--- config.mk ---
export PLATFORM = asap7
export DESIGN_NAME = ifetch_unit
export DESIGN_NICKNAME = d
export VERILOG_FILES = /design/src/rtl/ifetch_pkg.sv /design/src/rtl/ifetch_unit_fifo.sv /design/src/rtl/ifetch_unit.sv
export SDC_FILE = /design/constraint.sdc
export NUM_CORES = 1
export LEC_CHECK = 0
export ABC_AREA = 1
export BUFFER_PORTS_ARGS = -buffer_cell BUFx4_ASAP7_75t_R
export CORE_ASPECT_RATIO = 1.4
export CORE_MARGIN = 1.5
export CORE_UTILIZATION = 61
export CORNER = BC
export CTS_CLUSTER_SIZE = 25
export DETAILED_ROUTE_END_ITERATION = 10
export PLACE_DENSITY = 0.87
export SYNTH_ARGS = -nofsm -noshare
export SYNTH_HDL_FRONTEND = slang
export SYNTH_SLANG_ARGS = --single-unit
--- constraint.sdc ---
# times in ps, capacitances in fF
create_clock -name clk -period 420 [get_ports clk]
set_clock_uncertainty 5 [all_clocks]
set_input_delay 84 -clock clk [delete_from_list [all_inputs] [get_ports clk]]
set_output_delay 84 -clock clk [all_outputs]
set_load 2 [all_outputs]
--- src/rtl/ifetch_pkg.sv ---
// +-----------------------------------------------------------------------------+
// | ifetch_pkg: shared types and constants for the instruction-fetch unit.      |
// | Rev 1.0                                                                     |
// +-----------------------------------------------------------------------------+
`default_nettype none

package ifetch_pkg;

  localparam int XLEN = 32;

  typedef enum logic [1:0] {
    BOOT  = 2'd0,
    RUN   = 2'd1,
    FLUSH = 2'd2
  } fetch_state_e;

  typedef struct packed {
    logic [XLEN-1:0] pc;
    logic [XLEN-1:0] inst;
  } fetch_entry_t;

  localparam logic [XLEN-1:0] INSN_NOP = 32'h0000_0013;
  localparam int              PC_STEP  = 4;

endpackage

`default_nettype wire

--- src/rtl/ifetch_unit_fifo.sv ---
// +-----------------------------------------------------------------------------+
// | fetch_fifo: synchronous FIFO of fetch entries with flush, count and flags.  |
// | Rev 1.0                                                                     |
// +-----------------------------------------------------------------------------+
`default_nettype none

module fetch_fifo
  import ifetch_pkg::*;
#(
  parameter int DEPTH = 2,
  localparam int CW   = $clog2(DEPTH + 1)
) (
  input  logic         clk,
  input  logic         rst_n,
  input  logic         push,
  input  logic         pop,
  input  logic         flush,
  input  fetch_entry_t wdata,
  output fetch_entry_t rdata,
  output logic [CW-1:0] count,
  output logic         empty,
  output logic         full
);

  localparam int AW = $clog2(DEPTH);

  fetch_entry_t  r_mem [DEPTH];
  logic [AW-1:0] r_rd_ptr;
  logic [AW-1:0] r_wr_ptr;
  logic [CW-1:0] r_count;
  logic          w_push;
  logic          w_pop;

  // A push into a full FIFO is only legal when a pop frees the slot in the same cycle.
  assign w_pop  = pop && !empty;
  assign w_push = push && (!full || w_pop);

  always_ff @(posedge clk or negedge rst_n) begin
    if (!rst_n) begin
      r_rd_ptr <= '0;
      r_wr_ptr <= '0;
      r_count  <= '0;
    end else if (flush) begin
      r_rd_ptr <= '0;
      r_wr_ptr <= '0;
      r_count  <= '0;
    end else begin
      if (w_push) r_wr_ptr <= r_wr_ptr + AW'(1);
      if (w_pop)  r_rd_ptr <= r_rd_ptr + AW'(1);
      r_count <= r_count + CW'(w_push) - CW'(w_pop);
    end
  end

  always_ff @(posedge clk) begin
    if (w_push && !flush) r_mem[r_wr_ptr] <= wdata;
  end

  assign rdata = r_mem[r_rd_ptr];
  assign count = r_count;
  assign empty = (r_count == '0);
  assign full  = (r_count == CW'(DEPTH));

endmodule

`default_nettype wire

--- src/rtl/ifetch_unit.sv ---
// +-----------------------------------------------------------------------------+
// | ifetch_unit: credit-limited in-order instruction fetch with redirect flush. |
// | Optional macro IFETCH_PERF_EN enables delivered/stall performance counters. |
// | Rev 1.0                                                                     |
// +-----------------------------------------------------------------------------+
`default_nettype none

module ifetch_unit
  import ifetch_pkg::*;
#(
  parameter int               WIDTH           = XLEN,
  parameter logic [WIDTH-1:0] RESET_PC        = '0,
  parameter int               FIFO_DEPTH      = 2,
  parameter int               MAX_OUTSTANDING = 2
) (
  input  logic             clk,
  input  logic             rst_n,
  output logic             imem_req_valid,
  input  logic             imem_req_ready,
  output logic [WIDTH-3:0] imem_addr,
  input  logic             imem_rsp_valid,
  input  logic [WIDTH-1:0] imem_rsp_data,
  input  logic             redirect_valid,
  input  logic [WIDTH-1:0] redirect_pc,
  output logic             inst_valid,
  input  logic             inst_ready,
  output logic [WIDTH-1:0] inst_data,
  output logic [WIDTH-1:0] inst_pc,
  output logic [31:0]      perf_fetched,
  output logic [31:0]      perf_stall
);

  localparam int OW = $clog2(MAX_OUTSTANDING + 1);
  localparam int CW = $clog2(FIFO_DEPTH + 1);

  fetch_state_e   r_state;
  logic [WIDTH-1:0] r_pc;
  logic [WIDTH-1:0] r_rsp_pc;
  logic [OW-1:0]  r_outstanding;

  logic [CW-1:0]  w_fifo_count;
  logic           w_fifo_empty;
  logic           w_fifo_full;
  fetch_entry_t   w_head;
  fetch_entry_t   w_wentry;
  logic           w_req_fire;
  logic           w_rsp_ok;
  logic           w_push;
  logic           w_pop;
  logic [OW-1:0]  w_out_next;
  logic [WIDTH-1:0] w_redir_pc;

  assign imem_req_valid = (r_state == RUN) && !redirect_valid
                       && ((32'(r_outstanding) + 32'(w_fifo_count)) < 32'(FIFO_DEPTH))
                       && (32'(r_outstanding) < 32'(MAX_OUTSTANDING));
  assign imem_addr      = r_pc[WIDTH-1:2];

  assign w_req_fire = imem_req_valid && imem_req_ready;
  // A zero-latency memory answers in the acceptance cycle, so that request counts as in flight.
  assign w_rsp_ok   = imem_rsp_valid && ((r_outstanding != '0) || w_req_fire);
  assign w_out_next = r_outstanding + OW'(w_req_fire) - OW'(w_rsp_ok);
  assign w_redir_pc = {redirect_pc[WIDTH-1:2], 2'b00};

  assign w_push        = (r_state == RUN) && !redirect_valid && w_rsp_ok;
  assign w_pop         = inst_valid && inst_ready;
  assign w_wentry.pc   = r_rsp_pc;
  assign w_wentry.inst = imem_rsp_data;

  always_ff @(posedge clk or negedge rst_n) begin
    if (!rst_n) begin
      r_state       <= BOOT;
      r_pc          <= RESET_PC;
      r_rsp_pc      <= RESET_PC;
      r_outstanding <= '0;
    end else begin
      r_outstanding <= w_out_next;
      unique case (r_state)
        BOOT: begin
          r_state <= RUN;
          if (redirect_valid) begin
            r_pc     <= w_redir_pc;
            r_rsp_pc <= w_redir_pc;
          end
        end
        RUN, FLUSH: begin
          if (redirect_valid) begin
            r_pc     <= w_redir_pc;
            r_rsp_pc <= w_redir_pc;
            r_state  <= (w_out_next != '0) ? FLUSH : RUN;
          end else if (r_state == RUN) begin
            if (w_req_fire) r_pc     <= r_pc + WIDTH'(PC_STEP);
            if (w_rsp_ok)   r_rsp_pc <= r_rsp_pc + WIDTH'(PC_STEP);
          end else if (w_out_next == '0) begin
            r_state <= RUN;
          end
        end
        default: r_state <= BOOT;
      endcase
    end
  end

  fetch_fifo #(.DEPTH(FIFO_DEPTH)) u_fifo (
    .clk   (clk),
    .rst_n (rst_n),
    .push  (w_push),
    .pop   (w_pop),
    .flush (redirect_valid),
    .wdata (w_wentry),
    .rdata (w_head),
    .count (w_fifo_count),
    .empty (w_fifo_empty),
    .full  (w_fifo_full)
  );

  assign inst_valid = !w_fifo_empty;
  assign inst_data  = w_fifo_empty ? '0 : w_head.inst;
  assign inst_pc    = w_fifo_empty ? '0 : w_head.pc;

`ifdef IFETCH_PERF_EN
  logic [31:0] r_perf_fetched;
  logic [31:0] r_perf_stall;

  always_ff @(posedge clk or negedge rst_n) begin
    if (!rst_n) begin
      r_perf_fetched <= '0;
      r_perf_stall   <= '0;
    end else begin
      if (w_pop)                    r_perf_fetched <= r_perf_fetched + 32'd1;
      if (inst_ready && !inst_valid) r_perf_stall   <= r_perf_stall + 32'd1;
    end
  end

  assign perf_fetched = r_perf_fetched;
  assign perf_stall   = r_perf_stall;
`else
  assign perf_fetched = '0;
  assign perf_stall   = '0;
`endif

  a_rsp_expected: assert property (@(posedge clk) disable iff (!rst_n)
    imem_rsp_valid |-> ((r_outstanding != '0) || w_req_fire));

  a_fifo_no_overflow: assert property (@(posedge clk) disable iff (!rst_n)
    w_push |-> (!w_fifo_full || w_pop));

endmodule

`default_nettype wire
# Word level (Yosys, flattened, before mapping)
# Memory sizes are Yosys's and may differ from the RTL's.
# Cells that the tools add are included.
dict set report word_totals {
  output_inout_bits 160
  in_bits 70
  wordCells 78
  ram_bits 128
  register_bits 72
  mem_count 1
  mem_bits_ro 0
  latch_bits 0
}
dict set report classes {
  order_cmp 2
  n_shift 0
  bitwise_logic 0
  n_mux 23
  reduce_logical 27
  eq_ne 9
  multipliers 0
  div 0
  n_addsub 9
}
# memory words word_bits rd rd_clocked_by_memory_dff write_ports line_no
set memory_table {}
lappend memory_table {u_fifo.r_mem 2 64 1 0 1 ifetch_unit_fifo.sv:27} ;# fetch_entry_t r_mem [DEPTH];
# op count
set op_table {}
lappend op_table {{$mux W32} 9}
lappend op_table {{$pmux W32 S2} 2}
lappend op_table {{$add A32 B3 Y32 const B} 2}
lappend op_table {{$ne A3 B3 Y1 const B} 5}
lappend op_table {{$logic_and A1 B1 Y1} 10}
lappend op_table {{$mux W2} 5}
lappend op_table {{$reduce_bool A2 Y1} 5}
lappend op_table {{$reduce_and A4 Y1} 2}
lappend op_table {{$logic_not A2 Y1} 3}
lappend op_table {{$mux W1} 6}
lappend op_table {{$add A2 B1 Y2} 2}
lappend op_table {{$eq A2 B2 Y1 const B} 2}
lappend op_table {{$pmux W2 S2} 1}
lappend op_table {{$sub A2 B1 Y2} 2}
lappend op_table {{$add A2 B2 Y3} 1}
lappend op_table {{$logic_not A1 Y1} 3}
lappend op_table {{$lt A3 B2 Y1 const B} 1}
lappend op_table {{$add A1 B1 Y1 const B} 2}
lappend op_table {{$eq A2 B1 Y1 const B} 1}
lappend op_table {{$logic_or A1 B1 Y1} 2}
lappend op_table {{$lt A2 B2 Y1 const B} 1}
lappend op_table {{$ne A2 B2 Y1 const B} 1}
lappend op_table {{$reduce_and A2 Y1} 1}
lappend op_table {{$reduce_or A2 Y1} 1}

# Logic depth before layout (Yosys ltp)
# Gate-level depths: netlist of the first run.
dict set report logic_depth {
  word_depth 13
  depth_mapped 10
  ltp_nobuf 10
}

# By module
# A second synthesis of the first run with hierarchy kept.
dict set report hier_totals {
  cells_unflattened 1584
  hier_area_um2 193.943
}
# mod instances area_per_inst_um2 cells_each seq_area_each_um2
set by_module_without_submodules {}
lappend by_module_without_submodules {fetch_fifo 1 110.706 873 38.841}
lappend by_module_without_submodules {ifetch_unit 1 83.237 711 24.261}

# Least setup slack after synthesis of the first run
# OpenSTA, ideal clock, no wires.
dict set report synth_path {
  path_kind {in2reg}
  startpoint {in redirect_valid}
  endpoint {reg r_rsp_pc[19]}
  arrival_ps 239.1
  setup_time_ps 14.6
  stages 10
  path_slack_ps 161.2
  cell_sequence {INVx3 -> AND3x4 -> NAND2x2 -> NOR2x1 -> OA21x2 -> OAI21x1 -> INVx3 -> BUFx6f -> NAND2x1 -> OA21x2}
}
dict set report synth_between {
  elab_chain_len 9
  word_cells_on_any_way 13
  classes_between {eq/ne: 3; mux: 2; reduce/logical: 8}
}
# element line_no
set synth_lines {}
lappend synth_lines {{start: declaration} ifetch_unit.sv:23} ;# input logic redirect_valid,
lappend synth_lines {{$logic_not A1 Y1} ifetch_unit.sv:53} ;# assign imem_req_valid = (r_state == RUN) && !redirect_valid
lappend synth_lines {{$logic_and A1 B1 Y1} ifetch_unit.sv:53}
lappend synth_lines {{$logic_and A1 B1 Y1} ifetch_unit.sv:54} ;# && ((32'(r_outstanding) + 32'(w_fifo_count)) < 32'(FIFO_DEPTH))
lappend synth_lines {{$logic_and A1 B1 Y1} ifetch_unit.sv:55} ;# && (32'(r_outstanding) < 32'(MAX_OUTSTANDING));
lappend synth_lines {{$logic_and A1 B1 Y1} ifetch_unit.sv:58} ;# assign w_req_fire = imem_req_valid && imem_req_ready;
lappend synth_lines {{$logic_or A1 B1 Y1} ifetch_unit.sv:60} ;# assign w_rsp_ok = imem_rsp_valid && ((r_outstanding != '0) || w_req_fire);
lappend synth_lines {{$logic_and A1 B1 Y1} ifetch_unit.sv:60}
lappend synth_lines {{$ne A3 B3 Y1 (no source line)} -}
lappend synth_lines {{$reduce_and A4 Y1 (no source line)} -}
lappend synth_lines {{end signal: assignment} ifetch_unit.sv:82} ;# r_rsp_pc <= w_redir_pc;
lappend synth_lines {{end signal: assignment} ifetch_unit.sv:88} ;# r_rsp_pc <= w_redir_pc;
lappend synth_lines {{end signal: assignment} ifetch_unit.sv:92} ;# if (w_rsp_ok) r_rsp_pc <= r_rsp_pc + WIDTH'(PC_STEP);
lappend synth_lines {{end: declaration} ifetch_unit.sv:38} ;# logic [WIDTH-1:0] r_rsp_pc;
# Parallel ways exist; a longest one is shown, timed or not.
# A chain may end at the register's enable or synchronous reset.

# Worst setup path after layout of the first run
dict set report layout_path {
  startpoint {reg u_fifo.r_count[1] (netlist: u_fifo.count[1])}
  endpoint {out inst_data[14]}
}
dict set report layout_between {
  elab_chain_len 2
}
# element line_no
set layout_lines {}
lappend layout_lines {{start: declaration} ifetch_unit_fifo.sv:30} ;# logic [CW-1:0] r_count;
lappend layout_lines {{start signal: assignment} ifetch_unit_fifo.sv:50} ;# r_count <= r_count + CW'(w_push) - CW'(w_pop);
lappend layout_lines {{$logic_not A2 Y1} ifetch_unit_fifo.sv:60} ;# assign empty = (r_count == '0);
lappend layout_lines {{$mux W32} ifetch_unit.sv:116} ;# assign inst_data = w_fifo_empty ? '0 : w_head.inst;
lappend layout_lines {{end: declaration} ifetch_unit.sv:27} ;# output logic [WIDTH-1:0] inst_data,
# Every way passes these cells.

==> results.md, run 1 <==
* Post-CTS resize count at 0
* Largest net degree at the start of global routing at 69
* DRC violations left at 0
* RSZ-0062 raised after global routing: no
* M3 Routed Length at 1.59 mm
* Slew Limit Fails at 0
* CTS Root Cell: BUFx4
* Yosys top cell by area: DFFHQNx1
* Routed M2 length at 1.13 mm
* Mean post-synth cell area at 0.131 sq um
* R2R Setup Slk at 113 ps
* DPL Wire Length at 2.34 mm
* Synthesized flop and latch total at 192
* Highest metal used: M5
* Worst Reg-to-Reg Cells at 9
* Critical-path top delay cell: AND2x2
* FMAX at 2730 MHz
* Non-Filler Instances at 1566
* Max Buffers Root-to-Sink at 2
* R2R Path Start: r_state[0]
* Number of global-route vias before repair at 10.2k
* Synth unique cells at 37
* Final setup viols at 0
* Count of inserted antenna diode cells at 0
* Num Clock Sinks at 192
* Critical Path Sink: inst_data[14]
* Leak pwr at 0.103 uW
* H-Tree Depth at 4
* DR vias at 10.7k
* Clock transition at path regs at 14 ps
* Placed cell count at 1537
* Worst skew pair latency at 64 ps
* Tot Pwr at 3630 uW
* Initial DRC count at 154
* Ranking of synthesized cells by area: DFFHQNx1 (23%), DFFASRHQNx1 (16%), OAI21x1 (11%)
* Hold Vio Cnt, Final at 0
* Critical Path RT at 331 ps
* Die X-Extent at 16.7 um
* Pwr per Cell Area at 20000 nW/um^2
* Area grow syn2layout at 14.2%
* Crit Path Class: reg -> out
* GRT Overall Usage at 10.2%
* Setup_tns at 0 ps
* Rows at 70
* Part of the cycle the worst path needs at 87.2%
* Buf+Inv Stages, Crit Path at 2
* CP delay by family, top: simple AND/OR/NAND/NOR gates
* Status: complete, no violations
* First drt pass iteration count at 3
* Boundary Pins at 230
* Avg WL per Cell at 1.98 um
* Worst vdd ir at 5350 uV
* Most common cell after layout, fill and taps aside: NAND2x1
* CTS buffer count at 17
* Worst r2r dst: u_fifo.r_mem[0][11]
* Predominant post-synthesis flop cell: DFFHQNx1
* Antenna-violating nets left at 0
* Mapped Area at 159 sq um
* Critical Path Sink Type: primary output
* Core Region at 257 sq um
* Slew headroom at 40.5%
* Yosys warns at 1
* Global route total overflow at 0
* Nets at 1486
* Starting Density at 62.0%
* Vias per cell at 6.85
* GPL Wtd Cong at 0.555
* Synthesized instance count at 1220
* Critical Path Stages at 5
* Sequential area share after synthesis at 38.9%
* Die height at 22.1 um
* Yosys top cell area share at 22.7%
* First-pass GRT wire length at 5.01 mm
* Die Area at 369 sq um
* Count of input and output buffers at 161
* Max cap viols at 0
* Drt total wl at 3.10 mm
* Post-CTS setup buffers at 0
* Crit-path max cell delay at 58 ps
* Worst-margin pin slew at 190 ps
* Fin crit period at 366 ps
* Fillcell total at 1379
* CTS tree: done
* Share of cells above drive strength 1 at 22.8%
* Crit-path cells: AND2x2, BUFx6f, AO21x1, AOI21x1, BUFx4
* Hold_buf cts at 0
* Critical path origin: u_fifo.count[1]
* Ys async rst share at 35.4%
* Arr. time, crit path at 277 ps
* WL M4 at 293 um
* Commonest non-fill, non-tap cells in the layout: NAND2x1 (182), BUFx4 (162), OAI21x1 (154)
* CP startpoint kind: flop
* Crit-path max FO at 43
* Hold Path Class: in -> async
==> final cells by class <==
cell class / count / area [sq um] / area share [%]
Clock buffer: 20 / 4.36 / 2.39
Clock inverter: 9 / 0.714 / 0.392
Inverter: 100 / 4.46 / 2.45
Multi-Input combinational cell: 794 / 82.1 / 45.1
Sequential cell: 192 / 61.9 / 34.0
Tap cell: 140 / 4.08 / 2.24
Tie cell: 134 / 5.86 / 3.22
Timing Repair Buffer: 177 / 18.6 / 10.2
==> synth_stat cells, drive strengths merged, types with 2 or more instances <==
library cell	instances
INV	100
AND3	26
OR3	4
AOI211	2
AOI21	104
NAND2	184
NAND3	20
AND4	7
OA211	4
OAI21	154
NOR2	56
OR4	2
AND2	51
OA22	7
DFFASRHQN	68
OA21	29
BUF	132
XOR2	9
OR2	3
NOR3	4
AO21	119
DFFHQN	124
AOI22	7
==> worst reg2reg max path, stage by stage, from the launching register on <==
cell         delay (ps)
DFFASRHQNx1          53
INVx1                20
AND3x4               29
NAND2x2              10
NOR2x1                8
OA21x2               25
AND4x2               53
BUFx6f               34
NAND2x1              48
OAI21x1               9
==> per-stage QoR <==
step | setup WS, ps | cell area (sq um) | utilization, % | hold WS (ps)
final | 53.7 | 182 | 70.8 | 28.8
after global routing | 47.7 | 182 | 70.8 | 26.1
after CTS | 53.5 | 182 | 70.8 | 29.6
after detailed placement | 81.8 | 177 | 68.8 | 29.4
after global placement | 85.0 | 177 | 68.8 | 29.1
after floorplan | 161 | 165 | - | 28.4
==> cells by family (layout without fill, tap and decap cells) <==
group	count (synthesis)	after routing	synth area share, %
DFF	192	192	38.9
AOI/OAI and AO/OA	426	426	29.1
xor gates and xnor gates	10	10	1.01
and+or+nand+nor	358	358	21.4
other	2	134	0.0549
buffers and inverters	232	306	9.63
==> report_power, final <==
group | leakage, uW | internal, uW | switching, uW
sequential | 0.0264 | 1280 | 326
clock | 0.00472 | 307 | 258
combinational | 0.0716 | 662 | 804
==> metal layers <==
layer	track usage, %	vias up
M7	0	-
M3	21.5	606
M5	2.32	0
M4	3.24	103
M2	22.4	5815
M1	-	4210
M6	0	0
==> state kept, by name, summed over array words and instances (netlist names) <==
name,flops
r_state,2
u_fifo.r_wr_ptr,1
u_fifo.r_mem,124
r_rsp_pc,30
u_fifo.count,2
u_fifo.r_rd_ptr,1
r_pc,30
r_outstanding,2
==> how the worst min path moves through the flow <==
stage,startpoint,endpoint,slack (ps),cells past startpoint
2_1_floorplan,u_fifo.r_mem[0][0],u_fifo.r_mem[0][0],28,1
3_3_place_gp,u_fifo.r_mem[0][23],u_fifo.r_mem[0][23],29,1
3_5_place_dp,u_fifo.r_mem[0][18],u_fifo.r_mem[0][18],29,1
4_1_cts,u_fifo.r_mem[0][18],u_fifo.r_mem[0][18],30,1
5_1_grt,rst_n,u_fifo.r_rd_ptr,26,1
6_report,rst_n,u_fifo.r_rd_ptr,29,1
(Power assumes the default switching activity.)
==> run 2: changes to the inputs <==
CORE_MARGIN = default   (was 1.5)
==> results.md, run 2 (synthesis gave the netlist of run 1 again) <==
* Setup_tns at 0 ps (unchanged)
* Core Region at 257 sq um (unchanged)
* GPL Wtd Cong at 0.557 (+0.23%)
* DP Area at 177 sq um (-0.15%)
* Vias per cell at 6.86 (about the same)
* Crit-path max FO at 51 (+19%)
* Max Buffers Root-to-Sink at 2 (unchanged)
* Psw at 1370 uW (-1.3%)
* Hold_buf cts at 0 (unchanged)
* Hold_sp: u_fifo.r_mem[0][39]
* Crit-path cells: AND2x2, BUFx6f, AO21x1, AOI21x1, BUFx4
* RSZ-0062 raised after global routing: no
* Die height at 21.1 um (-4.5%)
* GRT Overall Usage at 11.1% (+0.87 points)
* Hold slack at 29.3 ps (+0.408 ps)
* Boundary Pins at 230 (unchanged)
* Tot Pwr at 3630 uW (-0.18%)
* Seq pwr share at 44.2% (about the same)
* Placed cell count at 1538 (+0.065%)
* DR vias at 10.7k (+0.047%)
* Starting Density at 62.0% (unchanged)
* CTS Root Cell: BUFx4
* CTS buffer count at 17 (unchanged)
* Internal power at 2260 uW (+0.52%)
* Die X-Extent at 15.7 um (-6.0%)
* First drt pass iteration count at 4 (+1)
* Drt total wl at 2.95 mm (-4.6%)
* Slew headroom at 39.7% (-0.78 points)
* Arr. time, crit path at 267 ps (-10 ps)
* Largest Register: u_fifo.r_mem
* Initial DRC count at 188 (+22%)
* CTS tree: done
* Commonest non-fill, non-tap cells in the layout: NAND2x1 (182), BUFx4 (163), OAI21x1 (154)
* Leak pwr at 0.102 uW (-0.45%)
* Slew Limit Fails at 0 (unchanged)
* First-pass GRT wire length at 4.87 mm (-2.7%)
* Worst-margin pin slew at 193 ps (+2.49 ps)
* Share of cells above drive strength 1 at 22.8% (unchanged)
* Critical Path RT at 331 ps (about the same)
* Worst vdd ir at 4890 uV (-8.5%)
* Routed M2 length at 1.04 mm (-7.4%)
* Clk pwr share at 15.5% (about the same)
* Rows at 70 (unchanged)
* Clock transition at path regs at 16 ps (+2 ps)
* Largest net degree at the start of global routing at 69 (unchanged)
* Crit-path max cell delay at 54 ps (-3 ps)
* Non-Filler Instances at 1566 (unchanged)
* M3 Routed Length at 1.52 mm (-4.4%)
* Global route total overflow at 0 (unchanged)
* Hold Path Class: reg -> reg
* Fin crit period at 356 ps (-9.86 ps)
* Sw Ratio at 37.8% (-0.43 points)
* Count of inserted antenna diode cells at 0 (unchanged)
* Pwr per Cell Area at 20000 nW/um^2 (about the same)
* Critical-path top delay cell: DFFASRHQNx1
* Number of global-route vias before repair at 10.4k (+2.2%)
* Critical Path Sink Type: primary output
* H-Tree Depth at 4 (unchanged)
* Avg WL per Cell at 1.89 um (-4.6%)
* Largest regs: u_fifo.r_mem: 124 flops, r_pc: 30 flops, r_rsp_pc: 30 flops
* Final setup viols at 0 (unchanged)
* Count of input and output buffers at 161 (unchanged)
* Post-CTS setup buffers at 0 (unchanged)
* Design Area, Final at 182 sq um (-0.16%)
* Worst skew pair latency at 64 ps (about the same)
* Most common cell after layout, fill and taps aside: NAND2x1
* DPL Wire Length at 2.18 mm (-6.5%)
* DRC violations left at 0 (unchanged)
* Max reg flops at 124 (unchanged)
* Buf+Inv Stages, Crit Path at 2 (unchanged)
* Die Area at 331 sq um (-10%)
* Max cap viols at 0 (unchanged)
* FMAX at 2810 MHz (+2.8%)
* Nets at 1487 (+0.067%)
* Critical path origin: u_fifo.count[1]
* Gate power share at 40.3% (about the same)
* Num Clock Sinks at 192 (unchanged)
* CP delay by family, top: buffers and inverters
* Status: complete, no violations
* CP startpoint kind: flop
* Post-CTS resize count at 0 (unchanged)
* R2R Path Start: r_state[0]
* Crit Path Class: reg -> out
* Part of the cycle the worst path needs at 84.9% (-2.3 points)
* Hold Vio Cnt, Final at 0 (unchanged)
* Antenna-violating nets left at 0 (unchanged)
* WL M4 at 301 um (+2.7%)
* Area grow syn2layout at 14.0%
## run 2: worst paths after layout
kind	end	slack, ps	cells after the start
worst max-delay path	inst_pc[21]	64	5
worst min-delay path	u_fifo.r_mem[0][39]	29	1
worst max register to register	u_fifo.r_mem[1][8]	113	10
worst min register to register	u_fifo.r_mem[0][39]	29	1
max in group asynchronous	u_fifo.r_rd_ptr	328	1
min in group asynchronous	r_pc[29]	30	1
## run 2: area by class of cell
type | count | area (sq um)
Multi-Input combinational cell | 794 | 82.1
Fill cell | 1401 | 75.4
Sequential cell | 192 | 61.9
Timing Repair Buffer | 178 | 18.3
Tie cell | 134 | 5.86
Clock buffer | 24 | 4.72
Inverter | 100 | 4.46
Tap cell | 140 | 4.08
Clock inverter | 4 | 0.321
## run 2: power by group through the flow
stage          Sequential [uW]  Clock [uW]  Combinational (uW)
2_1_floorplan             1590           0                1230
3_3_place_gp              1620           0                1440
3_5_place_dp              1630           0                1460
4_1_cts                   1600         569                1460
5_1_grt                   1630         587                1530
6_report                  1600         563                1460
## run 2: through the flow
| stage | utilization, % | setup slack (ps) |
|---|---|---|
| 6_report | 70.7 | 63.6 |
| 5_1_grt | 70.7 | 56.1 |
| 4_1_cts | 70.7 | 69.7 |
| 3_5_place_dp | 68.7 | 83.1 |
| 3_3_place_gp | 68.7 | 85.5 |
| 2_1_floorplan | - | 161 |
## run 2: routing by layer
metal	global-route usage, %	up-vias	part of all wire, %
M7	0	-	0
M4	3.36	117	10
M5	2.84	0	3.1
M6	0	0	0
M2	24.4	5784	35
M3	23.2	628	51
M1	-	4210	-
==> run 3: changes to the inputs <==
CORE_UTILIZATION = 52   (was 61)
PLACE_DENSITY = 0.79   (was 0.87)
clock period = 320 ps   (was 420 ps; I/O delays follow)
==> results.md, run 3 (synthesis gave the netlist of run 1 again) <==
* Gate power share at 39.8% (-0.5 points)
* Critical Path Sink Type: primary output
* Leak pwr at 0.105 uW (+3.1%)
* H-Tree Depth at 4 (unchanged)
* Final setup viols at 0 (unchanged)
* Slew headroom at 40.3% (+0.57 points)
* CTS tree: done
* Max Buffers Root-to-Sink at 2 (unchanged)
* GPL Wtd Cong at 0.557 (+0.16%)
* Buf+Inv Stages, Crit Path at 2 (unchanged)
* Post-route setup slack at 9.26 ps (-54.3 ps)
* Setup_tns at 0 ps (unchanged)
* DRC violations left at 0 (unchanged)
* Die Area at 382 sq um (+15%)
* Clock transition at path regs at 14 ps (-2 ps)
* Slew Limit Fails at 0 (unchanged)
* Placed cell count at 1561 (+1.5%)
* Hold Vio Cnt, Final at 0 (unchanged)
* Vias per cell at 6.72 (-2.0%)
* Drt total wl at 3.08 mm (+4.3%)
* GRT Overall Usage at 9.94% (-1.1 points)
* M3 Track Usage GR at 20.8% (-2.4 points)
* Commonest non-fill, non-tap cells in the layout: NAND2x1 (182), BUFx4 (162), OAI21x1 (154)
* WL M4 at 308 um (+2.3%)
* DR vias at 10.7k (-0.019%)
* Count of inserted antenna diode cells at 0 (unchanged)
* CP delay by family, top: flip-flops
* Count of input and output buffers at 161 (unchanged)
* Sw Ratio at 38.0% (+0.21 points)
* First drt pass iteration count at 4 (unchanged)
* Die height at 22.7 um (+7.5%)
* Arr. time, crit path at 242 ps (-26 ps)
* Seq pwr share at 43.5% (-0.7 points)
* Worst-margin pin slew at 191 ps (-1.81 ps)
* Antenna-violating nets left at 0 (unchanged)
* Initial DRC count at 112 (-40%)
* Most Used Layer, Global Route: M2
* Routed M2 length at 1.09 mm (+4.8%)
* Nets at 1502 (+1.0%)
* Avg WL per Cell at 1.93 um (+2.3%)
* Crit-path max cell delay at 49 ps (-5 ps)
* Most common cell after layout, fill and taps aside: NAND2x1
* Largest regs: u_fifo.r_mem: 124 flops, r_pc: 30 flops, r_rsp_pc: 30 flops
* Pre-CTS worst setup slack at 26.4 ps (-56.7 ps)
* Die X-Extent at 16.8 um (+7.2%)
* Critical Path RT at 251 ps (-80 ps)
* FMAX at 3220 MHz
* Hold Path Class: in -> async
* Clk pwr share at 16.7% (+1.2 points)
* Core Region at 303 sq um (+18%)
* Largest net degree at the start of global routing at 69 (unchanged)
* Status: complete, no violations
* Internal power at 3000 uW (+33%)
* Worst vdd ir at 5900 uV (+21%)
* Critical-path top delay cell: DFFASRHQNx1
* Area grow syn2layout at 15.9%
* Pwr per Cell Area at 26200 nW/um^2 (+31%)
* Max reg flops at 124 (unchanged)
* Starting Density at 52.7% (-9.3 points)
* Global route total overflow at 0 (unchanged)
* First-pass GRT wire length at 4.96 mm (+1.8%)
* Crit Path Class: reg -> out
* Non-Filler Instances at 1597 (+2.0%)
* Hold_buf cts at 0 (unchanged)
* M2 usage at 21.1% (-3.3 points)
* Crit-path max FO at 25 (-51%)
* Register area at 61.9 sq um (unchanged)
* Part of the cycle the worst path needs at 97.1%
* Share of cells above drive strength 1 at 23.8% (+1.0 points)
* CP startpoint kind: flop
* M4 Track Usage GR at 3.21% (-0.15 points)
* CTS Root Cell: BUFx4
* DPL Wire Length at 2.31 mm (+6.0%)
* Multi-input logic area at 82.1 sq um (+0.11%)
* Worst skew pair latency at 67 ps (+2 ps)
* Crit-path cells: AND2x6, BUFx6f, AO21x1, AOI21x1, BUFx4
* Max cap viols at 0 (unchanged)
* Fin crit period at 311 ps
* CTS buffer count at 17 (unchanged)
* Number of global-route vias before repair at 10.4k (+0.24%)
* Boundary Pins at 230 (unchanged)
* M3 Routed Length at 1.56 mm (+2.8%)
* Num Clock Sinks at 192 (unchanged)
* Fillcell total at 1623 (+16%)
* Largest Register: u_fifo.r_mem
* Psw at 1840 uW (+34%)
* Rows at 76 (+8.6%)
-- run 3: changes by cell type in the layout (fill, tap and decap cells not counted) --
cell / previous run / this run
INVx6: 0 / 1
BUFx3: 10 / 19
CKINVDCx5p33: 0 / 1
BUFx2: 0 / 2
BUFx4: 163 / 162
AND2x6: 0 / 1
BUFx4f: 1 / 2
BUFx5: 2 / 0
BUFx6f: 7 / 12
BUFx24: 1 / 3
AND2x2: 51 / 50
INVx4: 0 / 3
BUFx12: 2 / 0
-- run 3: timing repair --
item | 4_1_cts | 5_1_grt
setup buffers | 0 | 4
hold endpoints to repair | 0 | 0
gates resized for setup | 2 | 1
endpoints found under the setup margin | 48 | 44
-- run 3: per-stage QoR --
step | utilization, % | hold slack, ps | instance area, sq um | power, uW
2_1_floorplan | - | 28.4 | 165 | 3710
3_3_place_gp | 59.0 | 29.1 | 178 | 4020
3_5_place_dp | 59.0 | 29.4 | 178 | 4060
4_1_cts | 61.0 | 7.51 | 184 | 4850
5_1_grt | 61.1 | 2.34 | 185 | 5000
6_report | 61.1 | 1.87 | 185 | 4840
-- run 3: area by class of cell --
cell class | count | area share (%)
Clock buffer | 23 | 2.68
Clock inverter | 9 | 0.552
Inverter | 100 | 2.41
Multi-Input combinational cell | 794 | 44.5
Sequential cell | 192 | 33.5
Tap cell | 152 | 2.40
Tie cell | 134 | 3.17
Timing Repair Buffer | 193 | 10.8
-- run 3: worst register-to-register path, stage delays in order (launching register included) --
cell,delay [ps]
DFFASRHQNx1,52
INVx1,21
AND3x4,29
NAND2x2,10
NOR2x1,8
OA21x2,25
AND4x2,41
BUFx6f,30
NAND2x1,40
OAI21x1,8
-- run 3: final timing paths --
kind | startpoint | cells past startpoint | end | slack, ps
min in group clk | imem_rsp_data[24] | 3 | u_fifo.r_mem[1][24] | 14
min | rst_n | 1 | u_fifo.r_rd_ptr | 2
max in group asynchronous | rst_n | 1 | r_rsp_pc[31] | 243
min reg2reg | u_fifo.r_mem[0][29] | 1 | u_fifo.r_mem[0][29] | 29
max | u_fifo.count[1] | 5 | inst_pc[31] | 9
max reg2reg | r_state[0] | 9 | u_fifo.r_mem[0][19] | 36
-- run 3: power groups by stage --
stage | logic, uW | registers (uW) | clock network [uW]
2_1_floorplan | 1620 | 2090 | 0
3_3_place_gp | 1900 | 2120 | 0
3_5_place_dp | 1920 | 2130 | 0
4_1_cts | 1930 | 2100 | 816
5_1_grt | 2020 | 2130 | 845
6_report | 1930 | 2100 | 808
-- run 3: per-layer routing --
metal | vias up | part of all wire, %
M4 | 117 | 10
M6 | 0 | 0
M5 | 0 | 3.9
M7 | - | 0
M1 | 4244 | -
M2 | 5767 | 35
M3 | 609 | 51
